`src/rtl/multicycle_control_pkg.sv`:
```
// Shared definitions for the multi-cycle MIPS control unit: opcodes,
// FSM state encoding and datapath select codes.
package multicycle_control_pkg;

  localparam logic [5:0] OP_RTYPE = 6'b000000;
  localparam logic [5:0] OP_LW    = 6'b100011;
  localparam logic [5:0] OP_SW    = 6'b101011;
  localparam logic [5:0] OP_BEQ   = 6'b000100;
  localparam logic [5:0] OP_J     = 6'b000010;
  localparam logic [5:0] OP_ADDI  = 6'b001000;

  localparam logic [1:0] ALUOP_ADD   = 2'b00;
  localparam logic [1:0] ALUOP_SUB   = 2'b01;
  localparam logic [1:0] ALUOP_FUNCT = 2'b10;

  localparam logic [1:0] ALUSRCB_B     = 2'b00;
  localparam logic [1:0] ALUSRCB_FOUR  = 2'b01;
  localparam logic [1:0] ALUSRCB_SEXT  = 2'b10;
  localparam logic [1:0] ALUSRCB_SEXT2 = 2'b11;

  localparam logic [1:0] PCSRC_ALU    = 2'b00;
  localparam logic [1:0] PCSRC_ALUOUT = 2'b01;
  localparam logic [1:0] PCSRC_JUMP   = 2'b10;

  typedef enum logic [3:0] {
    ST_FETCH  = 4'd0,
    ST_DECODE = 4'd1,
    ST_MEMADR = 4'd2,
    ST_MEMRD  = 4'd3,
    ST_MEMWB  = 4'd4,
    ST_MEMWR  = 4'd5,
    ST_EXEC   = 4'd6,
    ST_ALUWB  = 4'd7,
    ST_BRANCH = 4'd8,
    ST_JUMP   = 4'd9,
    ST_ADDIEX = 4'd10,
    ST_ADDIWB = 4'd11
  } state_t;

endpackage

```
`src/rtl/multicycle_control_mem_wait_counter.sv`:
```
// Memory wait counter: counts cycles spent in a memory-access state and
// flags the final cycle so the FSM knows when the access completes.
module mem_wait_counter #(
  parameter int MEM_LAT = 1,
  parameter int CNT_W   = 4
) (
  input  logic clk,
  input  logic rst,
  input  logic clr,
  input  logic en,
  output logic last
);

  logic [CNT_W-1:0] r_cnt;

  // Count up while waiting; cleared on reset and on every state change.
  always_ff @(posedge clk) begin
    if (!rst || clr) begin
      r_cnt <= '0;
    end else if (en && !last) begin
      r_cnt <= r_cnt + 1'b1;
    end
  end

  // With MEM_LAT=1 this is always true and the counter never leaves 0.
  always_comb begin
    last = (r_cnt == CNT_W'(MEM_LAT - 1));
  end

endmodule

```
`src/rtl/multicycle_control.sv`:
```
// Moore control FSM for the multi-cycle MIPS datapath. Memory states
// (FETCH/MEMRD/MEMWR) last MEM_LAT cycles; all outputs decode from state
// plus the wait-counter's last flag, with zero gating pc_load in BRANCH.
module multicycle_control
  import multicycle_control_pkg::*;
#(
  parameter int MEM_LAT = 1,
  parameter int CNT_W   = 4
) (
  input  logic       clk,
  input  logic       rst,
  input  logic [5:0] opcode,
  input  logic       zero,
  output logic       pc_load,
  output logic       ir_load,
  output logic       mdr_load,
  output logic       ab_load,
  output logic       aluout_load,
  output logic       mem_read,
  output logic       mem_write,
  output logic       iord,
  output logic       reg_write,
  output logic       regdst,
  output logic       memtoreg,
  output logic       alusrca,
  output logic [1:0] alusrcb,
  output logic [1:0] aluop,
  output logic [1:0] pcsrc,
  output logic       done,
  output logic       illegal
);

  state_t r_state;
  state_t w_next;
  logic   w_last;
  logic   w_clr;
  logic   w_en;

  assign w_en  = (r_state == ST_FETCH) || (r_state == ST_MEMRD) || (r_state == ST_MEMWR);
  assign w_clr = (w_next != r_state);

  mem_wait_counter #(
    .MEM_LAT(MEM_LAT),
    .CNT_W  (CNT_W)
  ) u_wait (
    .clk (clk),
    .rst (rst),
    .clr (w_clr),
    .en  (w_en),
    .last(w_last)
  );

  // State register; reset aborts any instruction in flight.
  always_ff @(posedge clk) begin
    if (!rst) begin
      r_state <= ST_FETCH;
    end else begin
      r_state <= w_next;
    end
  end

  // Next-state sequencing; memory states hold until the wait counter expires.
  always_comb begin
    w_next = r_state;
    case (r_state)
      ST_FETCH:  if (w_last) w_next = ST_DECODE;
      ST_DECODE: begin
        case (opcode)
          OP_RTYPE:     w_next = ST_EXEC;
          OP_LW, OP_SW: w_next = ST_MEMADR;
          OP_BEQ:       w_next = ST_BRANCH;
          OP_J:         w_next = ST_JUMP;
          OP_ADDI:      w_next = ST_ADDIEX;
          default:      w_next = ST_FETCH;
        endcase
      end
      ST_MEMADR: w_next = (opcode == OP_SW) ? ST_MEMWR : ST_MEMRD;
      ST_MEMRD:  if (w_last) w_next = ST_MEMWB;
      ST_MEMWR:  if (w_last) w_next = ST_FETCH;
      ST_EXEC:   w_next = ST_ALUWB;
      ST_ADDIEX: w_next = ST_ADDIWB;
      default:   w_next = ST_FETCH;
    endcase
  end

  // Moore output decode; everything is held at 0 while reset is asserted.
  always_comb begin
    pc_load     = 1'b0;
    ir_load     = 1'b0;
    mdr_load    = 1'b0;
    ab_load     = 1'b0;
    aluout_load = 1'b0;
    mem_read    = 1'b0;
    mem_write   = 1'b0;
    iord        = 1'b0;
    reg_write   = 1'b0;
    regdst      = 1'b0;
    memtoreg    = 1'b0;
    alusrca     = 1'b0;
    alusrcb     = ALUSRCB_B;
    aluop       = ALUOP_ADD;
    pcsrc       = PCSRC_ALU;
    done        = 1'b0;
    illegal     = 1'b0;
    if (rst) begin
      case (r_state)
        ST_FETCH: begin
          mem_read = 1'b1;
          alusrcb  = ALUSRCB_FOUR;
          ir_load  = w_last;
          pc_load  = w_last;
        end
        ST_DECODE: begin
          ab_load     = 1'b1;
          aluout_load = 1'b1;
          alusrcb     = ALUSRCB_SEXT2;
          if (!(opcode == OP_RTYPE || opcode == OP_LW || opcode == OP_SW ||
                opcode == OP_BEQ || opcode == OP_J || opcode == OP_ADDI)) begin
            illegal = 1'b1;
            done    = 1'b1;
          end
        end
        ST_MEMADR: begin
          alusrca     = 1'b1;
          alusrcb     = ALUSRCB_SEXT;
          aluout_load = 1'b1;
        end
        ST_MEMRD: begin
          mem_read = 1'b1;
          iord     = 1'b1;
          mdr_load = w_last;
        end
        ST_MEMWB: begin
          reg_write = 1'b1;
          memtoreg  = 1'b1;
          done      = 1'b1;
        end
        ST_MEMWR: begin
          mem_write = 1'b1;
          iord      = 1'b1;
          done      = w_last;
        end
        ST_EXEC: begin
          alusrca     = 1'b1;
          aluop       = ALUOP_FUNCT;
          aluout_load = 1'b1;
        end
        ST_ALUWB: begin
          reg_write = 1'b1;
          regdst    = 1'b1;
          done      = 1'b1;
        end
        ST_BRANCH: begin
          alusrca = 1'b1;
          aluop   = ALUOP_SUB;
          pcsrc   = PCSRC_ALUOUT;
          pc_load = zero;
          done    = 1'b1;
        end
        ST_JUMP: begin
          pcsrc   = PCSRC_JUMP;
          pc_load = 1'b1;
          done    = 1'b1;
        end
        ST_ADDIEX: begin
          alusrca     = 1'b1;
          alusrcb     = ALUSRCB_SEXT;
          aluout_load = 1'b1;
        end
        ST_ADDIWB: begin
          reg_write = 1'b1;
          done      = 1'b1;
        end
        default: begin
          pc_load = 1'b0;
        end
      endcase
    end
  end

endmodule

```
`config.mk`:
```
export PLATFORM = asap7
export DESIGN_NAME = multicycle_control
export DESIGN_NICKNAME = d
export VERILOG_FILES = /design/src/rtl/multicycle_control_pkg.sv /design/src/rtl/multicycle_control_mem_wait_counter.sv /design/src/rtl/multicycle_control.sv
export SDC_FILE = /design/constraint.sdc
export NUM_CORES = 1
export LEC_CHECK = 0
export CORE_MARGIN = 1.2
export CORE_UTILIZATION = 50
export CORNER = BC
export DETAILED_ROUTE_END_ITERATION = 10
export DONT_BUFFER_PORTS = 1
export HOLD_SLACK_MARGIN = 12.0
export PLACE_DENSITY_LB_ADDON = 0.12
export REMOVE_ABC_BUFFERS = 1
export SLEW_MARGIN = 10
export SYNTH_ARGS = -nofsm -noshare
export SYNTH_HDL_FRONTEND = slang
export SYNTH_HIERARCHICAL = 1
export SYNTH_MINIMUM_KEEP_SIZE = 0
export SYNTH_SLANG_ARGS = --single-unit
```
`constraint.sdc`:
```
# times in ps, capacitances in fF
create_clock -name clk -period 240 [get_ports clk]
set_input_delay 12 -clock clk [delete_from_list [all_inputs] [get_ports clk]]
set_output_delay 12 -clock clk [all_outputs]
set_load 2 [all_outputs]
```
==> results_dict.tcl, run 1 <==
set metrics [dict create \
    clock_power_share 0.288 \
    ys_types 34 \
    die-width_um 7.73 \
    yosys_warnings 33 \
    die_h_um 7.73 \
    setup_tns_ps 0 \
    status "finished, final reports clean" \
    clock_latency_ps 28 \
    max_freq_mhz 4560 \
    grt_pass1_wl_um 535 \
    gr-total-overflow 0 \
    path_cells "AND4x2 -> INVx1 -> AO32x1 -> OA21x2 -> OR3x1 -> AO221x1 -> INVx1 -> OA211x2 -> OA211x2" \
    portBuffers 0 \
    maxCapViolations 0 \
    place.gp.congestion 0.487 \
    synth_cells 132 \
    yosysTopAreaCell "DFFHQNx1" \
    nNetsFinal 152 \
    ant_nets 0 \
    synth_top_area_frac 0.164 \
    area_growth_pct 13.6 \
    ioPinCount 29 \
    grt_pass1_vias 1181 \
    p_sw_frac 0.302 \
    drc 0 \
    cp-start-kind "flip-flop" \
    die_area_um2 59.8 \
    num_antenna_cells 0 \
    finalHoldViolations 0 \
    cts.clk_slew.worst_paths_ps 12 \
    hold_path_class "in2reg" \
    rsz0062_at_grt "no" \
    relSlewSlack 0.843 \
    ys_top_cells_by_count "15 x AND3x1, 13 x AND2x2, 13 x INVx1" \
    r2r-end "u_wait/r_cnt[0]" \
    synthMostInstantiatedCell "AND3x1" \
    p_comb_frac 0.278 \
    p_leak_nw 11.9 \
    arrival_ps 241 \
    first_pass_iters 4 \
    drive_gt1_frac 0.418 \
    rrSetupSlack_ps 21 \
    synth-seq-cells 8 \
    row_count 19 \
    async_flop_share 0 \
    endpoint_kind "flip-flop" \
    ys_seq_area_frac 0.164 \
    routedWlPerCell_um 1.88 \
    critPathSlowestCell "DFFHQNx1" \
    finalCritPeriodShare 0.914 \
    clock_skew_ps 1.92 \
    fin_crit_ps 219 \
    tightest_slew_ps 50.1 \
    utilization 0.596 \
    initial_utilization 0.524 \
    p_switching_mw 0.0359 \
    vias 1260 \
    max_stage_delay_ps 42 \
    yosys-top-cells-area "DFFHQNx1 16%, AND3x1 9.2%, AND2x2 8.0%, AO21x1 6.1%, OA21x2 5.0%" \
    intPower_mw 0.0830 \
    crit_buf_inv 2 \
    cts_made_buffers 3 \
    regToRegStartpoint "u_wait/r_cnt[3]" \
    syn_area_um2 14.2 \
    critical_path_class "reg2reg" \
    cpLargestDelayFamily "compound AO/OA/AOI/OAI gates" \
    grt_use_total 0.0697 \
    grt_max_degree 19 \
    routed_wl_um 337 \
    power_frac_seq 0.434 \
    cts.sinks 8 \
    cellPowerDensity_nw_per_um2 7360 \
    worstHoldEndpoint "r_state[3]" \
    drtIter0Drc 20 \
    maxSlewViolCount 0 \
    core_area_um2 27.1 \
    crit_start "u_wait/r_cnt[3]" \
    min_path_cells 3 \
    cts_tree "built" \
    required_ps 262 \
    syn_area_per_cell_um2 0.108 \
    cts_root_buf "BUFx2" \
    vdd_drop_max_uv 3290 \
    cts.repair.resized 0 \
    hpwl_um 259 \
    reg2regPathDepth 9 \
    hp-start "rst" \
    clock_path_buffers 2 \
    h-tree-depth 1 \
    ys.flop_type "DFFHQNx1" \
    worstPathMaxFanout 5 \
    via_per_inst 7.04 \
    setup_viol 0 \
]
==> cells by family after synthesis <==
| logic type | after synthesis | share of synthesized area |
|---|---|---|
| simple gates | 66 | 0.444 |
| compound gates | 31 | 0.250 |
| buf+inv | 23 | 0.0994 |
| flops | 8 | 0.164 |
| xor+xnor | 3 | 0.0338 |
| fa+ha+maj | 1 | 0.00922 |
==> sequential cells by signal, summed over array words and instances (netlist names) <==
register / flops
u_wait/r_cnt: 4
r_state: 4
==> how the worst max path moves through the flow <==
| stage | endpoint | slack (ps) | cells after the start |
|---|---|---|---|
| after floorplan | u_wait/r_cnt[0] | -9 | 8 |
| after global placement | u_wait/r_cnt[0] | 17 | 9 |
| after detailed placement | u_wait/r_cnt[0] | 16 | 9 |
| after CTS | u_wait/r_cnt[0] | 21 | 9 |
| after global routing | u_wait/r_cnt[0] | 15 | 9 |
| final | u_wait/r_cnt[0] | 21 | 9 |
==> final cells by class <==
cell class | count | area, um^2
Sequential cell | 8 | 2.33
Inverter | 15 | 0.744
Clock buffer | 3 | 0.219
Fill cell | 175 | 11.0
Multi-Input combinational cell | 101 | 10.5
Tap cell | 38 | 1.11
Timing Repair Buffer | 14 | 1.28
==> cells in the final DEF, fill, tap and decap left out <==
cell | synthesis | final
AND2x2 | 13 | 13
AND2x4 | 1 | 1
AND3x1 | 15 | 15
AND3x4 | 1 | 1
AND4x1 | 4 | 4
AND4x2 | 2 | 2
AND5x1 | 4 | 4
AO21x1 | 10 | 10
AO221x1 | 1 | 1
AO22x1 | 1 | 1
AO31x2 | 2 | 2
AO32x1 | 2 | 2
AO33x2 | 1 | 1
BUFx2 | 6 | 7
BUFx3 | 1 | 8
BUFx6f | 1 | 2
DFFHQNx1 | 8 | 8
INVx1 | 13 | 13
INVx2 | 1 | 1
INVx6 | 1 | 1
MAJx2 | 1 | 1
NAND2x1 | 6 | 6
NOR2x1 | 7 | 7
OA211x2 | 5 | 5
OA21x2 | 7 | 7
OAI21x1 | 1 | 1
OAI22x1 | 1 | 1
OR2x2 | 3 | 3
OR3x1 | 3 | 3
OR3x2 | 1 | 1
OR4x1 | 4 | 4
OR5x1 | 2 | 2
XNOR2x2 | 1 | 1
XOR2x2 | 2 | 2
==> worst reg2reg max path: stages (launching register included) <==
cell and delay, ps:
DFFHQNx1 42, AND4x2 34, INVx1 11, AO32x1 22, OA21x2 18, OR3x1 19, AO221x1 20, INVx1 8
OA211x2 19, OA211x2 19
==> per-layer routing <==
| metal | track usage | vias up | wire length (um) |
|---|---|---|---|
| M7 | 0 | - | 0 |
| M6 | 0 | 0 | 0 |
| M5 | 0.0359 | 0 | 21 |
| M4 | 0.0168 | 25 | 32 |
| M3 | 0.154 | 91 | 173 |
| M2 | 0.131 | 645 | 109 |
| M1 | - | 499 | - |
==> power groups by stage <==
stage	sequential [mW]	combinational (mW)	clock [mW]
after global placement	0.0532	0.0311	0
after global routing	0.0516	0.0346	0.0371
after floorplan	0.0561	0.0241	0
after detailed placement	0.0532	0.0313	0
after CTS	0.0517	0.0331	0.0345
final	0.0517	0.0331	0.0342
==> stage by stage <==
step                      total power [mW]  setup slack, ps  std cells  area, um^2  hold WS [ps]
after global routing                 0.123             14.6        179        16.2          14.3
after floorplan                     0.0802            -9.33        124        13.6          12.0
after detailed placement            0.0845             15.5        172        15.7          14.3
after global placement              0.0843             17.4        172        15.7          13.9
final                                0.119             20.6        179        16.2          14.7
after CTS                            0.119             21.1        179        16.2          14.0
==> repair_timing <==
item                                   CTS  global route
hold buffers                             4             0
setup buffers                            0             0
endpoints found under the hold margin    7             0
No activity file was read; power rests on OpenSTA's default activity.
==> inputs of run 2 (changes only) <==
--- a/config.mk
+++ b/config.mk
@@ -11,7 +11,7 @@
 export DETAILED_ROUTE_END_ITERATION = 10
 export DONT_BUFFER_PORTS = 1
 export HOLD_SLACK_MARGIN = 12.0
-export PLACE_DENSITY_LB_ADDON = 0.12
+export PLACE_DENSITY = 0.7
 export REMOVE_ABC_BUFFERS = 1
 export SLEW_MARGIN = 10
 export SYNTH_ARGS = -nofsm -noshare
==> run 2 against run 1 <==
  * Hold slack improved by 0.37 ps
  * Count of clock-buffer cells in the layout stayed put
  * First-iteration DRC count decreased by 5.0%
  * Largest cell class unchanged
  * Largest power group unchanged
==> results_dict.tcl, run 2 (synthesis results as in run 1) <==
set metrics [dict create \
    status "finished, final reports clean" \
    p_switching_mw 0.0346 \
    ioPinCount 29 \
    p_total_mw 0.117 \
    portBuffers 0 \
    h-tree-depth 1 \
    grt.m2_usage 0.149 \
    via_per_inst 7.29 \
    num_antenna_cells 0 \
    routed_wl_um 322 \
    required_ps 258 \
    finalCritPeriodShare 0.920 \
    die_h_um 7.73 \
    maxCapViolations 0 \
    row_count 19 \
    grt_pass1_vias 1176 \
    grt_pass1_wl_um 527 \
    intPower_mw 0.0829 \
    cts.clk_slew.worst_paths_ps 11 \
    final_cell_mix "15 x AND3x1, 13 x INVx1, 13 x AND2x2" \
    die_area_um2 59.8 \
    drc 0 \
    die-width_um 7.73 \
    clock_path_buffers 2 \
    rrSetupSlack_ps 19 \
    routedWlPerCell_um 1.82 \
    hold_path_class "in2reg" \
    initial_utilization 0.524 \
    cellPowerDensity_nw_per_um2 7340 \
    cts_root_buf "BUFx2" \
    layout_commonest_cell "AND3x1" \
    power_frac_seq 0.439 \
    reg.largest.list "r_state (4), u_wait/r_cnt (4)" \
    drive_gt1_frac 0.410 \
    endpoint_kind "flip-flop" \
    gr-usage-m4 0.0336 \
    drtIter0Drc 19 \
    area_growth_pct 12.5 \
    worstHoldEndpoint "r_state[1]" \
    finalHoldViolations 0 \
    max_freq_mhz 4530 \
    cts.repair.resized 0 \
    clock_skew_ps 1.34 \
    ant_nets 0 \
    grt-busiest-layer "M2" \
    regToRegStartpoint "r_state[0]" \
    reg2regPathDepth 9 \
    hpwl_um 248 \
    first_pass_iters 3 \
    clock_latency_ps 27 \
    cts_tree "built" \
    r2r-end "u_wait/r_cnt[2]" \
    hp-start "rst" \
    worstPathMaxFanout 18 \
    regArea_um2 2.33 \
    fin_crit_ps 221 \
    p_comb_frac 0.280 \
    place_inst 171 \
    critical_path_class "reg2reg" \
    grt_use_m3 0.128 \
    fillCellCount 150 \
    utilization 0.590 \
    nNetsFinal 150 \
    cts_made_buffers 3 \
    arrival_ps 239 \
    rsz0062_at_grt "no" \
    grt_use_total 0.0660 \
    clock_power_share 0.281 \
    multi_input_area_um2 10.5 \
    p_sw_frac 0.294 \
    maxSlewViolCount 0 \
    tightest_slew_ps 45.2 \
    gr-total-overflow 0 \
    min_path_cells 3 \
    p_leak_nw 11.7 \
    setup_viol 0 \
    core_area_um2 27.1 \
    cp-start-kind "flip-flop" \
    relSlewSlack 0.859 \
    cts.sinks 8 \
    vdd_drop_max_uv 4100 \
    instances_no_fill 177 \
    place.gp.congestion 0.482 \
    vias 1290 \
    grt_max_degree 19 \
]
-- run 2: how the worst max path moves through the flow --
stage / from / end
finish: r_state[0] / u_wait/r_cnt[2]
global placement: r_state[2] / u_wait/r_cnt[0]
global route: r_state[0] / u_wait/r_cnt[2]
floorplan: r_state[0] / u_wait/r_cnt[0]
CTS: u_wait/r_cnt[3] / u_wait/r_cnt[0]
detailed placement: u_wait/r_cnt[3] / u_wait/r_cnt[0]
-- run 2: cell type report --
type                       instances  area share
inverter                          15      0.0464
tap                               38      0.0692
clock buffer                       3      0.0137
sequential                         8       0.146
multi-input combinational        101       0.655
timing repair buffer              12      0.0701
-- run 2: power by group through the flow --
stage,Combinational [mW],Sequential [mW],Clock (mW)
after floorplan,0.0241,0.0561,0
after global placement,0.0311,0.0530,0
after detailed placement,0.0313,0.0530,0
after CTS,0.0331,0.0515,0.0336
after global routing,0.0344,0.0516,0.0351
final,0.0330,0.0516,0.0330
-- run 2: worst max-delay path, stage by stage, from the launching register on --
cell and delay (ps):
DFFHQNx1 39, BUFx6f 20, NOR2x1 19, AO32x1 26, OA21x2 18, OR3x1 20, AO221x1 21, INVx1 8
AND2x2 17, AND3x1 19
-- run 2: metrics by stage --
step | hold slack [ps] | setup TNS (ps) | area (um^2) | worst slack (ps)
after floorplan | 12.0 | -24.0 | 13.6 | -9.33
after global placement | 14.6 | 0 | 15.6 | 18.3
after detailed placement | 14.7 | 0 | 15.6 | 16.3
after CTS | 14.0 | 0 | 16.0 | 21.2
after global routing | 14.1 | 0 | 16.0 | 13.7
final | 15.0 | 0 | 16.0 | 19.1
-- run 2: routing by layer --
metal	routed length, um	share of wire	vias to the layer above
M1	-	-	495
M2	114	0.35	679
M3	155	0.48	97
M4	44	0.14	19
M5	9	0.028	0
M6	0	0	0
M7	0	0	-
-- run 2: repair_timing --
item	4_1_cts	5_1_grt
setup buffers	0	0
hold buffers	3	0
hold endpoints to repair	7	0
